**config.mk**
```make
export PLATFORM = ihp-sg13g2
export DESIGN_NAME = mult_div_unit_flat
export DESIGN_NICKNAME = d
export VERILOG_FILES = /design/src/rtl/mult_div_unit_if.sv /design/src/rtl/mult_div_unit.sv /design/src/flat_wrapper.sv
export SDC_FILE = /design/constraint.sdc
export NUM_CORES = 1
export LEC_CHECK = 0
export ABC_AREA = 1
export BUFFER_PORTS_ARGS = -buffer_cell sg13g2_buf_2
export CORE_MARGIN = 22
export CORE_UTILIZATION = 45
export DETAILED_ROUTE_END_ITERATION = 12
export GPL_TIMING_DRIVEN = 0
export PLACE_DENSITY = 0.73
export SLEW_MARGIN = 20
export SYNTH_ARGS = -nofsm -noshare
export SYNTH_HDL_FRONTEND = slang
export SYNTH_SLANG_ARGS = --single-unit
```
**constraint.sdc**
```tcl
create_clock -name clk -period 8.9 [get_ports clk]
set_clock_uncertainty 0.1 [all_clocks]
set_input_delay 1.78 -clock clk [delete_from_list [all_inputs] [get_ports clk]]
set_output_delay 1.78 -clock clk [all_outputs]
set_load 0.01 [all_outputs]
```
**src/rtl/mult_div_unit_if.sv**
```systemverilog
// mult_div_unit_if
// Bundle of operation request, MTHI/MTLO write, status and HI/LO signals
// between the datapath (master) and the multiply/divide unit (slave).
//   i_start, i_op            : operation request; op 00 MULT, 01 MULTU, 10 DIV, 11 DIVU
//   i_operand_a, i_operand_b : rs/rt operands (multiplicand/dividend, multiplier/divisor)
//   i_hi_write, i_lo_write   : MTHI / MTLO strobes
//   i_write_data             : MTHI / MTLO data
//   o_busy, o_done           : operation in flight, one-cycle completion pulse
//   o_div_by_zero            : completed divide had a zero divisor
//   o_hi, o_lo               : architectural HI / LO registers
interface mult_div_unit_if #(
    parameter int WIDTH = 32
);
    logic             i_start;
    logic [1:0]       i_op;
    logic [WIDTH-1:0] i_operand_a;
    logic [WIDTH-1:0] i_operand_b;
    logic             i_hi_write;
    logic             i_lo_write;
    logic [WIDTH-1:0] i_write_data;
    logic             o_busy;
    logic             o_done;
    logic             o_div_by_zero;
    logic [WIDTH-1:0] o_hi;
    logic [WIDTH-1:0] o_lo;

    modport master (
        output i_start, i_op, i_operand_a, i_operand_b,
        output i_hi_write, i_lo_write, i_write_data,
        input  o_busy, o_done, o_div_by_zero, o_hi, o_lo
    );

    modport slave (
        input  i_start, i_op, i_operand_a, i_operand_b,
        input  i_hi_write, i_lo_write, i_write_data,
        output o_busy, o_done, o_div_by_zero, o_hi, o_lo
    );
endinterface

```
**src/rtl/mult_div_unit.sv**
```systemverilog
// mult_div_unit
// Iterative radix-2 multiply/divide unit holding the MIPS HI/LO registers.
// An accepted operation works on operand magnitudes for 32 steps, applies the
// sign correction in a final cycle and writes HI/LO 33 cycles after start.
//   clk   : rising-edge clock
//   reset : synchronous, active-high reset
//   bus   : slave side of mult_div_unit_if (request, MTHI/MTLO, status, HI/LO)
module mult_div_unit #(
    parameter int WIDTH = 32
) (
    input  logic           clk,
    input  logic           reset,
    mult_div_unit_if.slave bus
);

    typedef enum logic [1:0] {
        IDLE,
        CALC,
        FIN
    } state_t;

    state_t             r_state;
    state_t             w_nextState;
    logic [4:0]         r_count;
    logic               r_isDiv;
    logic               r_negResult;
    logic               r_negRem;
    logic               r_zeroDivisor;
    logic [WIDTH-1:0]   r_origA;
    logic [WIDTH-1:0]   r_operand;
    logic [2*WIDTH-1:0] r_accum;
    logic [WIDTH-1:0]   r_hi;
    logic [WIDTH-1:0]   r_lo;
    logic               r_done;
    logic               r_divByZero;

    logic               w_signedOp;
    logic               w_negA;
    logic               w_negB;
    logic [WIDTH-1:0]   w_absA;
    logic [WIDTH-1:0]   w_absB;
    logic [WIDTH-1:0]   w_addend;
    logic [WIDTH:0]     w_mulSum;
    logic [2*WIDTH-1:0] w_mulStep;
    logic [WIDTH-1:0]   w_remShift;
    logic               w_divFits;
    logic [2*WIDTH-1:0] w_divStep;
    logic [2*WIDTH-1:0] w_product;
    logic [WIDTH-1:0]   w_quot;
    logic [WIDTH-1:0]   w_rem;

    // State register
    always_ff @(posedge clk) begin
        if (reset) begin
            r_state <= IDLE;
        end else begin
            r_state <= w_nextState;
        end
    end

    // Next-state logic: 32 CALC steps, then a single FIN cycle
    always_comb begin
        w_nextState = r_state;
        case (r_state)
            IDLE:    if (bus.i_start) w_nextState = CALC;
            CALC:    if (r_count == 5'd31) w_nextState = FIN;
            FIN:     w_nextState = IDLE;
            default: w_nextState = IDLE;
        endcase
    end

    // Operand magnitudes; unsigned ops (op[0]=1) pass raw values through
    always_comb begin
        w_signedOp = ~bus.i_op[0];
        w_negA     = w_signedOp & bus.i_operand_a[WIDTH-1];
        w_negB     = w_signedOp & bus.i_operand_b[WIDTH-1];
        w_absA     = w_negA ? (~bus.i_operand_a + 1'b1) : bus.i_operand_a;
        w_absB     = w_negB ? (~bus.i_operand_b + 1'b1) : bus.i_operand_b;
    end

    // Iteration steps. Multiply: accumulator starts as {0, multiplier}; each
    // step conditionally adds the multiplicand to the upper half and shifts
    // right. Divide: accumulator starts as {0, dividend}; each step shifts the
    // remainder left, trial-subtracts the divisor and shifts in the quotient
    // bit. The remainder's top bit being shifted out means the trial always
    // fits, which keeps the compare and subtract at WIDTH bits.
    always_comb begin
        w_addend   = r_accum[0] ? r_operand : '0;
        w_mulSum   = {1'b0, r_accum[2*WIDTH-1:WIDTH]} + {1'b0, w_addend};
        w_mulStep  = {w_mulSum, r_accum[WIDTH-1:1]};
        w_remShift = {r_accum[2*WIDTH-2:WIDTH], r_accum[WIDTH-1]};
        w_divFits  = r_accum[2*WIDTH-1] | (w_remShift >= r_operand);
        w_divStep  = {(w_divFits ? (w_remShift - r_operand) : w_remShift),
                      r_accum[WIDTH-2:0], w_divFits};
    end

    // Sign correction applied in FIN
    always_comb begin
        w_product = r_negResult ? (~r_accum + 1'b1) : r_accum;
        w_quot    = r_negResult ? (~r_accum[WIDTH-1:0] + 1'b1) : r_accum[WIDTH-1:0];
        w_rem     = r_negRem ? (~r_accum[2*WIDTH-1:WIDTH] + 1'b1)
                             : r_accum[2*WIDTH-1:WIDTH];
    end

    // Datapath and architectural registers. MTHI/MTLO only land in IDLE; when
    // they coincide with a start the later FIN write overwrites them.
    always_ff @(posedge clk) begin
        if (reset) begin
            r_count       <= '0;
            r_isDiv       <= 1'b0;
            r_negResult   <= 1'b0;
            r_negRem      <= 1'b0;
            r_zeroDivisor <= 1'b0;
            r_origA       <= '0;
            r_operand     <= '0;
            r_accum       <= '0;
            r_hi          <= '0;
            r_lo          <= '0;
            r_done        <= 1'b0;
            r_divByZero   <= 1'b0;
        end else begin
            r_done <= 1'b0;
            case (r_state)
                IDLE: begin
                    if (bus.i_hi_write) r_hi <= bus.i_write_data;
                    if (bus.i_lo_write) r_lo <= bus.i_write_data;
                    if (bus.i_start) begin
                        r_count       <= '0;
                        r_isDiv       <= bus.i_op[1];
                        r_negResult   <= w_negA ^ w_negB;
                        r_negRem      <= w_negA;
                        r_zeroDivisor <= bus.i_op[1] && (bus.i_operand_b == '0);
                        r_origA       <= bus.i_operand_a;
                        r_divByZero   <= 1'b0;
                        if (bus.i_op[1]) begin
                            r_operand <= w_absB;
                            r_accum   <= {{WIDTH{1'b0}}, w_absA};
                        end else begin
                            r_operand <= w_absA;
                            r_accum   <= {{WIDTH{1'b0}}, w_absB};
                        end
                    end
                end
                CALC: begin
                    r_count <= r_count + 5'd1;
                    r_accum <= r_isDiv ? w_divStep : w_mulStep;
                end
                FIN: begin
                    r_done      <= 1'b1;
                    r_divByZero <= r_zeroDivisor;
                    if (!r_isDiv) begin
                        r_hi <= w_product[2*WIDTH-1:WIDTH];
                        r_lo <= w_product[WIDTH-1:0];
                    end else if (r_zeroDivisor) begin
                        r_hi <= r_origA;
                        r_lo <= '1;
                    end else begin
                        r_hi <= w_rem;
                        r_lo <= w_quot;
                    end
                end
                default: ;
            endcase
        end
    end

    assign bus.o_busy        = (r_state != IDLE);
    assign bus.o_done        = r_done;
    assign bus.o_div_by_zero = r_divByZero;
    assign bus.o_hi          = r_hi;
    assign bus.o_lo          = r_lo;

endmodule

```
**src/flat_wrapper.sv**
```systemverilog
// flat-port wrapper written by rule: the top's interface ports become plain ports
module mult_div_unit_flat 
#(
    parameter int WIDTH = 32
)
  (clk, reset, bus_i_start, bus_i_op, bus_i_operand_a, bus_i_operand_b, bus_i_hi_write, bus_i_lo_write, bus_i_write_data, bus_o_busy, bus_o_done, bus_o_div_by_zero, bus_o_hi, bus_o_lo);
  mult_div_unit_if #(.WIDTH(WIDTH)) bus_i ();
  input  logic clk;
  input  logic reset;
  input wire logic [$bits(bus_i.i_start)-1:0] bus_i_start;
  input wire logic [$bits(bus_i.i_op)-1:0] bus_i_op;
  input wire logic [$bits(bus_i.i_operand_a)-1:0] bus_i_operand_a;
  input wire logic [$bits(bus_i.i_operand_b)-1:0] bus_i_operand_b;
  input wire logic [$bits(bus_i.i_hi_write)-1:0] bus_i_hi_write;
  input wire logic [$bits(bus_i.i_lo_write)-1:0] bus_i_lo_write;
  input wire logic [$bits(bus_i.i_write_data)-1:0] bus_i_write_data;
  output wire logic [$bits(bus_i.o_busy)-1:0] bus_o_busy;
  output wire logic [$bits(bus_i.o_done)-1:0] bus_o_done;
  output wire logic [$bits(bus_i.o_div_by_zero)-1:0] bus_o_div_by_zero;
  output wire logic [$bits(bus_i.o_hi)-1:0] bus_o_hi;
  output wire logic [$bits(bus_i.o_lo)-1:0] bus_o_lo;
  assign bus_i.i_start = bus_i_start;
  assign bus_i.i_op = bus_i_op;
  assign bus_i.i_operand_a = bus_i_operand_a;
  assign bus_i.i_operand_b = bus_i_operand_b;
  assign bus_i.i_hi_write = bus_i_hi_write;
  assign bus_i.i_lo_write = bus_i_lo_write;
  assign bus_i.i_write_data = bus_i_write_data;
  assign bus_o_busy = bus_i.o_busy;
  assign bus_o_done = bus_i.o_done;
  assign bus_o_div_by_zero = bus_i.o_div_by_zero;
  assign bus_o_hi = bus_i.o_hi;
  assign bus_o_lo = bus_i.o_lo;
  mult_div_unit #(.WIDTH(WIDTH)) u_core (.clk(clk), .reset(reset), .bus(bus_i));
endmodule
```
# After elaboration in Yosys (flattened, before gate mapping)

Index checks and enable logic that the tools add are counted.

$add $sub $neg: 8
Magnitude comparators: 1
Equality and inequality tests: 7
Muxes and demuxes: 28
Bitwise logic cells: 10
Reductions and logical operators: 12

Operators by type and width:

| cell                                                            | number |
|---|---|
| 32-bit 2-to-1 mux                                               | 14 |
| 64-bit 2-to-1 mux                                               | 3 |
| 32-bit by 1-bit adder with 32-bit output, second input constant | 4 |
| 32-bit NOT                                                      | 4 |
| 32-bit one-hot mux with 2 select lines                          | 2 |
| 64-bit one-hot mux with 2 select lines                          | 1 |
| 64-bit by 1-bit adder with 64-bit output, second input constant | 1 |
| 64-bit NOT                                                      | 1 |
| 32-bit by 32-bit adder with 33-bit output                       | 1 |
| 32-bit greater-or-equal comparator                              | 1 |
| 32-bit logical NOT                                              | 1 |
| 32-bit subtractor                                               | 1 |
| 2-bit AND reduction                                             | 6 |
| 5-bit one-hot mux with 2 select lines                           | 1 |
| 2-bit != test, second input constant                            | 3 |
| 2-bit nonzero test                                              | 3 |
| 5-bit by 1-bit adder with 5-bit output, second input constant   | 1 |
| 5-bit == test, second input constant                            | 1 |
| 5-bit 2-to-1 mux                                                | 1 |
| 2-bit 2-to-1 mux                                                | 2 |
| 2-bit one-hot mux with 2 select lines                           | 1 |
| 1-bit AND                                                       | 2 |
| 2-bit by 1-bit == test with 1-bit output, second input constant | 1 |
| 2-bit == test, second input constant                            | 1 |
| 8 further kinds                                                 | 9 |

Bits in registers: 205
Input port bits: 103
Output and inout port bits: 67
Logic and storage cells: 79

# Logic depth before layout (Yosys ltp)

Gate-level depths: netlist (run 1).

Word-level depth: 6
Depth in mapped cells: 44
Depth with buffers taken out: 43

# Worst setup path after synthesis (run 1)

No wires, ideal clock.

Kind: input port to flip-flop
Start: input port bus_i_operand_b[1]
End: register u_core.r_accum[31]
Library setup time: 0.138 ns
Arrival: 4.476 ns
Data required time: 8.662 ns
Setup slack: 4.186 ns
Cell stages on the path: 43
Buffers on the path: 0
Cell sequence: inv_1 > nand3b_1 > or2_1 > nor2_1 > inv_1 > nor2_1 > inv_1 > nor2_1 > nand2b_1 > or2_1 > nor2_1 > inv_1 > nor2_1 > inv_1 > nor2_1 > nand2b_1 > nor2_1 > inv_1 > [7 not listed] > inv_1 > nor2_1 > nand2b_1 > nor2_1 > nand2_1 > nor2_1 > inv_1 > nor2_1 > inv_1 > nor2_1 > nand3_1 > nor2_1 > nand2b_1 > nor2_1 > inv_1 > a21oi_1 > o21ai_1 > a221oi_1

Cells in the longest elaborated chain, start to end: 6

Ends and longest elaborated chain:

| element                                  | line                 | source |
|---|---|---|
| start, declared                          | flat_wrapper.sv:13   | `input wire logic [$bits(bus_i.i_operand_b)-1:0] bus_i_operand_b;` |
| 32-bit NOT                               | mult_div_unit.sv:78  | `w_absB = w_negB ? (~bus.i_operand_b + 1'b1) : bus.i_operand_b;` |
| 32-bit by 1-bit adder with 32-bit output | mult_div_unit.sv:78  |  |
| 32-bit 2-to-1 mux                        | mult_div_unit.sv:78  |  |
| 32-bit 2-to-1 mux                        | mult_div_unit.sv:135 | `if (bus.i_op[1]) begin` |
| 64-bit 2-to-1 mux                        | mult_div_unit.sv:127 | `if (bus.i_start) begin` |
| 64-bit one-hot mux with 2 select lines   | mult_div_unit.sv:123 | `case (r_state)` |
| end signal, assigned                     | mult_div_unit.sv:137 | `r_accum <= {{WIDTH{1'b0}}, w_absA};` |
| end signal, assigned                     | mult_div_unit.sv:140 | `r_accum <= {{WIDTH{1'b0}}, w_absB};` |
| end signal, assigned                     | mult_div_unit.sv:146 | `r_accum <= r_isDiv ? w_divStep : w_mulStep;` |
| end, declared                            | mult_div_unit.sv:31  | `logic [2*WIDTH-1:0] r_accum;` |

Every way passes these cells. The select of a mux whose other input is x is not followed.
A chain may end at the register's enable or synchronous reset.

# Worst setup path in the final report (run 1)

Start: input port bus_i_operand_b[0]
End: register u_core.r_accum[31]

The elaborated chain is that of the path after synthesis.

==> key figures, run 1 <==
Status
  • Status: finished, final reports clean

Power
  • P per Cell Area: 75.7 nW/µm²
  • Peak supply drop: 3080 µV
  • Pleak: ~2100 nW

Layout
  • # diodes: 0
  • Final layout net count: between 3000 and 4000
  • Area Growth Syn to Fin: 17.9%
  • Post-Layout Cell Count: between 3000 and 4000
  • Ratio of cells with drive above 1 in the final layout: 9.20%

Clocking
  • Sinks on Clock Net: a little over 200
  • Total CTS buffers: 31
  • CTS tree: done
  • CTS root buf: buf_8
  • CTS clk-pin slew, worst paths: ~30 ps
  • Clock buffer depth: 3
  • CTS resizes: 0
  • Worst-Skew Late Latency: between 300 and 400 ps
  • H-Tree Depth: 2
  • Cts hold-fix bufs: 0
  • Postcts setup bufs: 0

Drt
  • First-pass detailed-route iteration total: 5
  • DRC viols: 0
  • Post-DRT Antenna Nets: 0
  • DR vias: about 21000
  • Wire length per cell: 33.2 µm
  • Vias/cell: between 6 and 7
  • Drt total wl: around 110 mm
  • 1st-iter DRT viols: roughly 1900

Global routing
  • Initial antenna violation count: 0
  • Global-route wire length before repair: approximately 150 mm
  • GR Overflow Total: 0
  • Largest net degree at the start of global routing: 9
  • GR Util All Layers: between 10 and 15%
  • Vias in the first global route: just under 20000

Setup path
  • R2R Setup Slk: about 3700 ps
  • Worst path slowest cell: nand2b_1
  • Startpoint types: input pin
  • Worst stage delay on the critical path: between 150 and 200 ps
  • CP endpoint kind: flop
  • CP Max Fanout: 4
  • Reg-to-Reg Start: u_core.r_accum[0]$_SDFFE_PP0P_
  • Setup CP Type: in2reg
  • Reg2reg path depth: 46
  • Reg-to-reg critical path endpoint: u_core.bus.o_hi[20]$_SDFFE_PP0P_
  • Most common cell on crit path: nor2_1
  • Crit path DAT: around 5300 ps
  • Worst EP required: ~9000 ps

Logic synthesis
  • Yosys reg bits: 205
  • Largest family of logic cells by synthesized area: simple AND/OR/NAND/NOR gates
  • Xor/xnor share of the synthesized area: under 10%
  • Avg Cell Area, Syn: between 10 and 15 µm²
  • Synth area leader: dfrbpq_1
  • Simple-gate share of the synthesized area: 29.4%
  • Post-synth top cells: nand2_1 (378), a21oi_1 (354), o21ai_1 (293)
  • Top cells by area, synth: dfrbpq_1 (32%), a21oi_1 (10%), nand2_1 (8.8%), o21ai_1 (8.5%), nand3_1 (6.5%)
  • Count leader, synth: nand2_1
  • Synth Warn #: 1
  • Primary FF master, synth: dfrbpq_1
  • Post-synthesis mux area share: 0%
  • Distinct cells, synth: 33
  • Register area share after synthesis: 32.2%
  • Syn Std Cell Area: slightly above 30000 µm²
  • Area fraction in compound gates after synthesis: 24.0%
  • Share of the synthesized area in the top cell type: 32.2%
  • Synth Instances: around 2600

STA
  • Max-fanout violation count: 0
  • Hold WS: around 190 ps
  • Final Max Slew Viols: 0
  • Minimum clock period: around 5200 ps
  • Max frequency: approximately 190 MHz
  • RSZ-0062 raised after global routing: false
  • Max_slew headroom: a little over four fifths
  • Fin crit share: about three fifths
  • Final Hold Vio Count: 0
  • # setup viols final: 0
  • Final setup TNS: 0 ps
  • Worst-Margin Slew: around 400 ps

Flow run
  • # Max-Cap Violations: 0

Hold path
  • Hold Startpoint: u_core.r_count[1]$_SDFFE_PP0P_
  • Worst min-delay path category: reg2reg
  • Min-Delay Path Depth: 2
  • Hold Path End: u_core.r_count[1]$_SDFFE_PP0P_

Die
  • Num ports: between 150 and 200
  • Die Footprint: about 94000 µm²
  • Tap cell count: 0
  • Core Area: around 69000 µm²
  • Initial core utilization: roughly 45%
  • Die height: between 300 and 400 µm
  • FP Rows: 69
  • Die width: around 300 µm

Placement
  • Hpwl dp: around 90 mm
  • Dpl cells: 3174
  • # port buffers: about 170
  • Placer Congestion: between 0.5 and 0.6
power breakdown:
group          switching (mW)  internal, mW  total [mW]
registers              0.0374          1.34        1.38
clock network           0.304         0.504       0.810
logic                   0.405         0.190       0.596
total                   0.747          2.04        2.78
how the worst max path moves through the flow:
stage,slack (ps),end,startpoint,cells past startpoint
2_1_floorplan,4190,u_core.r_accum[31]$_SDFFE_PP0P_,bus_i_operand_b[1],43
3_3_place_gp,3500,u_core.r_accum[31]$_SDFFE_PP0P_,bus_i_operand_b[0],44
3_5_place_dp,3400,u_core.r_accum[31]$_SDFFE_PP0P_,bus_i_operand_b[0],44
4_1_cts,3720,u_core.r_accum[31]$_SDFFE_PP0P_,bus_i_operand_b[0],44
5_1_grt,3170,u_core.r_accum[31]$_SDFFE_PP0P_,bus_i_operand_b[0],44
6_report,3650,u_core.r_accum[31]$_SDFFE_PP0P_,bus_i_operand_b[0],44
registers in the layout, summed over array words and instances (netlist names):
register                  cells
u_core.r_accum               64
u_core.bus.o_hi              32
u_core.bus.o_lo              32
u_core.r_operand             32
u_core.r_origA               32
u_core.r_count                5
u_core.r_state                2
u_core.bus.o_div_by_zero      1
u_core.bus.o_done             1
u_core.r_isDiv                1
u_core.r_negRem               1
u_core.r_negResult            1
u_core.r_zeroDivisor          1
cell type report:
type / instances / area, µm²
multi-input combinational: 1959 / 18000
timing repair buffer: 328 / 2680
sequential: 205 / 10000
buffer: 219 / 1730
clock buffer: 34 / 1410
tie: 205 / 1490
fill: 4171 / 31800
inverter: 258 / 1440
per-stage QoR:
step | util, % | setup slack [ps] | cell area [µm²] | total power, mW
3_3_place_gp | 49.8 | 3500 | 34200 | 1.92
3_5_place_dp | 51.5 | 3400 | 35400 | 1.96
2_1_floorplan | - | 4190 | 32700 | 1.72
4_1_cts | 53.6 | 3720 | 36800 | 2.75
5_1_grt | 53.6 | 3170 | 36800 | 2.86
6_report | 53.6 | 3650 | 36800 | 2.78
layout by cell type, fill, tap and decap left out, drive strengths merged, types with 87 or more instances in the layout:
cell type | synthesis | final
a21oi | 377 | 377
buf | 219 | 581
dfrbpq | 205 | 205
inv | 258 | 258
nand2 | 382 | 382
nand3 | 222 | 222
nor2 | 225 | 225
nor2b | 87 | 87
o21ai | 293 | 293
tiehi | 1 | 205
cells by family after synthesis:
kind of cell / Yosys count
buffers and inverters: 477
other: 1
XOR/XNOR: 91
flip-flops: 205
AO/OA/AOI/OAI: 772
AND/OR/NAND/NOR: 1096
per-layer routing:
layer / track usage (%) / part of all wire [%] / up-vias / wire [µm]
Metal5: 0.149 / 0.98 / - / 1040
Metal4: 1.97 / 11 / 87 / 11900
Metal3: 23.2 / 44 / 1417 / 47200
Metal2: 33.0 / 43 / 9716 / 46200
Metal1: - / - / 9896 / -
worst max-delay path, delay by kind of cell:
family | cells | cell delay, ps
AOI/OAI and AO/OA | 3 | 340
buffers and inverters | 13 | 740
and+or+nand+nor | 28 | 2470
Power figures use the tool's default switching activity.
==> run 2, diff against run 1 <==
Settings changed: ABC_AREA 1 to 0, PLACE_DENSITY 0.73 to 0.75.
Clock period 8.9 ns to 4.8 ns, I/O delays scaled along.
==> run 2 against run 1 <==
Via count grew 6.0%. Sequential power grew 79%. Register-to-register slack lost 2800 ps. Worst setup slack lost 2700 ps. Wire length grew 8.9%. Power grew 79%. Critical path depth shrank 24. Count of clock-buffer cells in the layout is the same. Sequential cell count is the same. First-iteration DRC count grew 17%. Combinational power grew 73%. Synthesized cell count grew 4.2%. Critical path type is now reg2reg. Largest power group unchanged. Highest routed layer unchanged.
==> key figures, run 2 <==
Power
  • Cell Int Power: ~3.7 mW
  • Comb pwr share: 20.6%
  • Peak supply drop: between 5000 and 6000 µV
  • Sw frac: between 20 and 30%
  • P per Cell Area: 124 nW/µm²
  • Reg power frac: between 40% and 50%
  • Pleak: between 2000 and 2500 nW
  • Clock power share: 29.9%
  • P_sw: between 1 and 1.5 mW

Drt
  • 1st-iter DRT viols: around 2200
  • Metal2 Routed Length: 48.0 mm
  • Wire length on Metal3: between 50 and 60 mm
  • Metal4 Routed Length: roughly 11 mm
  • Drt total wl: around 120 mm
  • DRC viols: 0
  • Wire length per cell: between 30 and 40 µm
  • First-pass detailed-route iteration total: 5
  • Vias/cell: around 6.7
  • Post-DRT Antenna Nets: 0
  • DR vias: about 22000

Logic synthesis
  • Synth area leader: dfrbpq_1
  • Yosys reg bits: between 200 and 250
  • Synth Instances: around 2800
  • Top cells by area, synth: dfrbpq_1 (29%), xnor2_1 (7.2%), a21oi_1 (7.1%), o21ai_1 (7.1%), nor2_1 (6.3%)
  • Primary FF master, synth: dfrbpq_1
  • Share of the synthesized area in the top cell type: between 20% and 30%
  • Synth Warn #: 1
  • Register area share after synthesis: ~30%
  • Post-synth top cells: nor2_1 (299), nand2_1 (298), buf_1 (289)
  • Syn Std Cell Area: approximately 34000 µm²
  • Count leader, synth: nor2_1
  • Avg Cell Area, Syn: 12.5 µm²
  • Distinct cells, synth: 36

Placement
  • Hpwl dp: 97.4 mm
  • Placer Congestion: 0.579
  • # port buffers: about 150

Global routing
  • GR Util All Layers: about 14%
  • Global-route wire length before repair: approximately 160 mm
  • Largest net degree at the start of global routing: 9
  • Vias in the first global route: 20800
  • GR Overflow Total: 0
  • Initial antenna violation count: 0

Setup path
  • Startpoint types: flop
  • CP Max Fanout: 8
  • Worst EP required: 4860 ps
  • CP Launch Point: u_core.r_accum[33]$_SDFFE_PP0P_
  • R2R Setup Slk: about 910 ps
  • Setup CP Type: reg2reg
  • Crit path DAT: around 4000 ps
  • CP endpoint kind: flop
  • Reg-to-Reg Start: u_core.r_accum[33]$_SDFFE_PP0P_

Clocking
  • CTS resizes: 0
  • Cts hold-fix bufs: 0
  • Sinks on Clock Net: roughly 210
  • Postcts setup bufs: 0
  • CTS tree: done
  • Total CTS buffers: 31
  • H-Tree Depth: 2
  • Worst-Skew Late Latency: 320 ps
  • Clock buffer depth: 3
  • CTS root buf: buf_8
  • CTS clk-pin slew, worst paths: 30 ps

Die
  • Core Area: ~76000 µm²
  • Initial core utilization: 45.2%
  • Die height: roughly 320 µm
  • Die Footprint: a little over 100000 µm²
  • Tap cell count: 0
  • Die width: between 300 and 400 µm
  • Num ports: between 150 and 200
  • FP Rows: 73

STA
  • Hold WS: approximately 190 ps
  • Worst-Margin Slew: around 470 ps
  • Final setup TNS: 0 ps
  • RSZ-0062 raised after global routing: false
  • Minimum clock period: ~4000 ps
  • Final Hold Vio Count: 0
  • # setup viols final: 0
  • Final Max Slew Viols: 0
  • Max_slew headroom: between 80% and 90%
  • Fin crit share: 81.0%
  • Max frequency: 257 MHz
  • Max-fanout violation count: 0

Layout
  • Final layout net count: ~3400
  • Most frequent cells in the layout: buf_1 (487), nor2_1 (299), nand2_1 (298)
  • Area Growth Syn to Fin: 16.5%
  • Largest Register: u_core.r_accum
  • Multi-input gate area: 20900 µm²
  • Filler cell count in the final layout: 4625
  • Ratio of cells with drive above 1 in the final layout: between 7 and 8%
  • Max reg flops: 64
  • # diodes: 0
  • Most common cell after layout, fill and taps aside: buf_1
  • FF+latch area: around 10000 µm²

Status
  • Status: finished, final reports clean

Flow run
  • # Max-Cap Violations: 0

Hold path
  • Worst min-delay path category: reg2reg
  • Hold Startpoint: u_core.bus.o_lo[19]$_SDFFE_PP0P_
[run 2: per-layer routing]
layer / part of all wire (%) / global-route usage [%] / vias up
Metal1: - / - / 10400
Metal2: 41 / 31.4 / 10300
Metal3: 47 / 24.5 / 1476
Metal4: 9.3 / 1.24 / 150
Metal5: 2.2 / 0.720 / -
[run 2: area by class of cell]
class | instances | share of cell area, %
buffer | 357 | 7.23
sequential | 205 | 25.0
multi-input combinational | 2075 | 52.0
tie | 205 | 3.71
clock buffer | 34 | 3.52
timing repair buffer | 346 | 6.93
inverter | 116 | 1.57
[run 2: worst max-delay path, cell delays in order, from the launching register on]
cell	delay, ps
dfrbpq_1	190
buf_4	90
buf_1	160
nor2b_1	120
nand2b_1	110
o21ai_1	110
buf_2	120
a21oi_1	120
nor4_2	380
a21oi_1	250
nand4_1	110
buf_2	130
nand4_1	170
a221oi_1	230
buf_8	140
buf_1	370
buf_8	190
buf_1	260
nor2_1	110
xnor2_1	110
o21ai_1	140
[run 2: cells by family after synthesis]
group | count (synthesis) | share of synthesized area [%]
compound gates | 736 | 21.5
xor+xnor | 240 | 10.1
buf+inv | 473 | 10.3
flops | 205 | 29.1
mux | 71 | 3.74
other cells | 1 | 0.0211
simple gates | 1028 | 25.2
[run 2: per-stage QoR]
| step | instance area [µm²] | util, % | power, mW | cells | setup slack (ps) |
|---|---|---|---|---|---|
| after floorplan | 35900 | - | 3.11 | 2958 | 1610 |
| after global placement | 37300 | 48.9 | 3.42 | 3106 | 1120 |
| after detailed placement | 38700 | 50.8 | 3.48 | 3304 | 1060 |
| after CTS | 40100 | 52.6 | 4.94 | 3338 | 1040 |
| after global routing | 40100 | 52.6 | 5.12 | 3338 | 659 |
| final | 40100 | 52.6 | 5.00 | 3338 | 914 |
[run 2: worst paths after layout]
check	endpoint	depth (start not counted)
max	u_core.r_accum[39]$_SDFFE_PP0P_	20
min	u_core.bus.o_lo[19]$_SDFFE_PP0P_	2
max reg2reg	u_core.r_accum[39]$_SDFFE_PP0P_	20
min reg2reg	u_core.bus.o_lo[19]$_SDFFE_PP0P_	2
[run 2: power by group through the flow]
stage,Combinational [mW],Sequential [mW],Clock (mW)
6_report,1.03,2.47,1.49
5_1_grt,1.10,2.48,1.54
4_1_cts,0.993,2.47,1.48
3_5_place_dp,0.989,2.49,0
3_3_place_gp,0.925,2.49,0
2_1_floorplan,0.631,2.48,0
==> run 3, diff against run 2 <==
Settings changed: PLACE_DENSITY 0.75 to 0.73.
Clock period 4.8 ns to 3.8 ns, I/O delays scaled along.
==> run 3 against run 2 <==
First-iteration DRC count decreased by 7.0%. Maximum frequency up 10%. Count of clock-buffer cells in the layout is the same. Die area unchanged. Worst hold slack improved by 12 ps. Design area is essentially flat. Utilization increased by 0.052 points. Sequential power rose by 26%.
==> key figures, run 3 (synthesized netlist as in run 2, its figures left out) <==
Die
  • Core Area: ~76000 µm²
  • FP Rows: 73
  • Tap cell count: 0
  • Die Footprint: between 100000 and 150000 µm²
  • Die height: between 300 and 400 µm
  • Initial core utilization: between 40% and 50%
  • Die width: around 320 µm
  • Num ports: 170

Drt
  • Post-DRT Antenna Nets: 0
  • DR vias: 22300
  • DRC viols: 0
  • Wire length per cell: between 30 and 40 µm
  • Drt total wl: around 120 mm
  • Vias/cell: approximately 6.7
  • First-pass detailed-route iteration total: 5
  • 1st-iter DRT viols: approximately 2100

Power
  • Peak supply drop: around 11000 µV
  • P per Cell Area: between 150 and 200 nW/µm²
  • Pleak: between 2000 and 2500 nW
  • Tot Pwr: 6.33 mW

Placement
  • Area post-placement: about 39000 µm²
  • # port buffers: approximately 150
  • Dpl cells: between 3000 and 4000
  • Placer Congestion: between 0.5 and 0.6
  • Hpwl dp: roughly 98 mm

STA
  • Max frequency: approximately 280 MHz
  • Max-fanout violation count: 0
  • RSZ-0062 raised after global routing: false
  • # setup viols final: 0
  • Final setup TNS: 0 ps
  • Fin crit share: 92.8%
  • Final Max Slew Viols: 0
  • Worst-Margin Slew: 454 ps
  • Final Hold Vio Count: 0
  • Max_slew headroom: between 80% and 90%
  • Minimum clock period: 3530 ps

Setup path
  • Crit path DAT: around 3600 ps
  • Setup CP Type: reg2reg
  • Worst EP required: 3880 ps
  • CP endpoint kind: flop
  • CP Max Fanout: 8
  • Startpoint types: flop

Global routing
  • Global routing usage on Metal4: roughly 1.5%
  • Metal2 Use GR: about 31%
  • Largest net degree at the start of global routing: 9
  • GR Util All Layers: between 10% and 20%
  • GRT busiest layer: Metal2
  • GR Overflow Total: 0
  • Global-route wire length before repair: around 170 mm
  • Initial antenna violation count: 0
  • Metal3 Usage GRT: 25.0%
  • Vias in the first global route: 20900

Clocking
  • Total CTS buffers: 31
  • CTS tree: done
  • Clock buffer depth: 3
  • CTS clk-pin slew, worst paths: around 30 ps
  • Cts hold-fix bufs: 0
  • Sinks on Clock Net: between 200 and 250
  • H-Tree Depth: 2
  • CTS root buf: buf_8
  • Worst-Skew Late Latency: roughly 320 ps

Layout
  • Multi-input gate area: 20900 µm²
  • Most frequent cells in the layout: buf_1 (488), nor2_1 (299), nand2_1 (298)
  • Final instance area: 40200 µm²
  • FF+latch area: between 10000 and 15000 µm²
  • Largest Register: u_core.r_accum
  • Ratio of cells with drive above 1 in the final layout: between 8 and 9%
  • Most common cell after layout, fill and taps aside: buf_1
  • Post-Layout Cell Count: roughly 3300
  • Filler cell count in the final layout: about 4700
  • Max reg flops: 64
  • Area Growth Syn to Fin: 16.6%
  • # diodes: 0
  • Final layout net count: ~3400

Flow run
  • # Max-Cap Violations: 0

Status
  • Status: finished, final reports clean

Hold path
  • Worst min-delay path category: reg2reg
-- run 3: metrics by stage --
step                worst slack, ps  hold WS (ps)  utilization, %
floorplan                       806           175               -
global placement                316           185            48.9
detailed placement            -14.6           192            50.8
CTS                            5.36           200            52.6
global route                   6.69           216            52.7
finish                          273           204            52.7
-- run 3: worst paths after layout --
kind / from / depth (start not counted) / slack, ps / endpoint
min reg2reg: u_core.bus.o_lo[27]$_SDFFE_PP0P_ / 2 / 200 / u_core.bus.o_lo[27]$_SDFFE_PP0P_
min: u_core.bus.o_lo[27]$_SDFFE_PP0P_ / 2 / 200 / u_core.bus.o_lo[27]$_SDFFE_PP0P_
max reg2reg: u_core.r_accum[44]$_SDFFE_PP0P_ / 20 / 270 / u_core.r_accum[32]$_SDFFE_PP0P_
max: u_core.r_accum[44]$_SDFFE_PP0P_ / 20 / 270 / u_core.r_accum[32]$_SDFFE_PP0P_
-- run 3: layout make-up --
cell class | instances | share of cell area (%)
Sequential cell | 205 | 25.0
Clock buffer | 34 | 3.51
Buffer | 357 | 7.22
Multi-Input combinational cell | 2075 | 52.0
Inverter | 116 | 1.57
Tie cell | 205 | 3.70
Timing Repair Buffer | 349 | 7.02
-- run 3: worst max-delay path, stage by stage (launching register included) --
cell      delay [ps]
dfrbpq_1         160
buf_1            100
inv_1            130
buf_1            220
nor2_1           150
nor3_1           200
o21ai_1          110
buf_1            130
a221oi_1         180
a22oi_1          160
nand4_1          100
buf_2            130
nand4_1          170
a221oi_1         230
buf_8            140
buf_2            200
buf_4            180
buf_1            280
nor2b_1          100
xnor2_1          110
o21ai_1          110
-- run 3: where the power goes --
part / switching (mW) / total (mW) / internal, mW
Clock: 0.707 / 1.89 / 1.18
Combinational: 0.839 / 1.31 / 0.474
Sequential: 0.0448 / 3.12 / 3.08
-- run 3: metal layers --
metal   vias to the layer above  wire length [µm]
Metal4                      133             11600
Metal2                    10300             47800
Metal1                    10400                 -
Metal5                        -              2420
Metal3                     1493             55300
-- run 3: what timing repair did --
action                                  4_1_cts  5_1_grt
endpoints found under the setup margin        1       23
setup buffers                                 0        3
gates resized for setup                       0        1
pin swaps                                     1        1
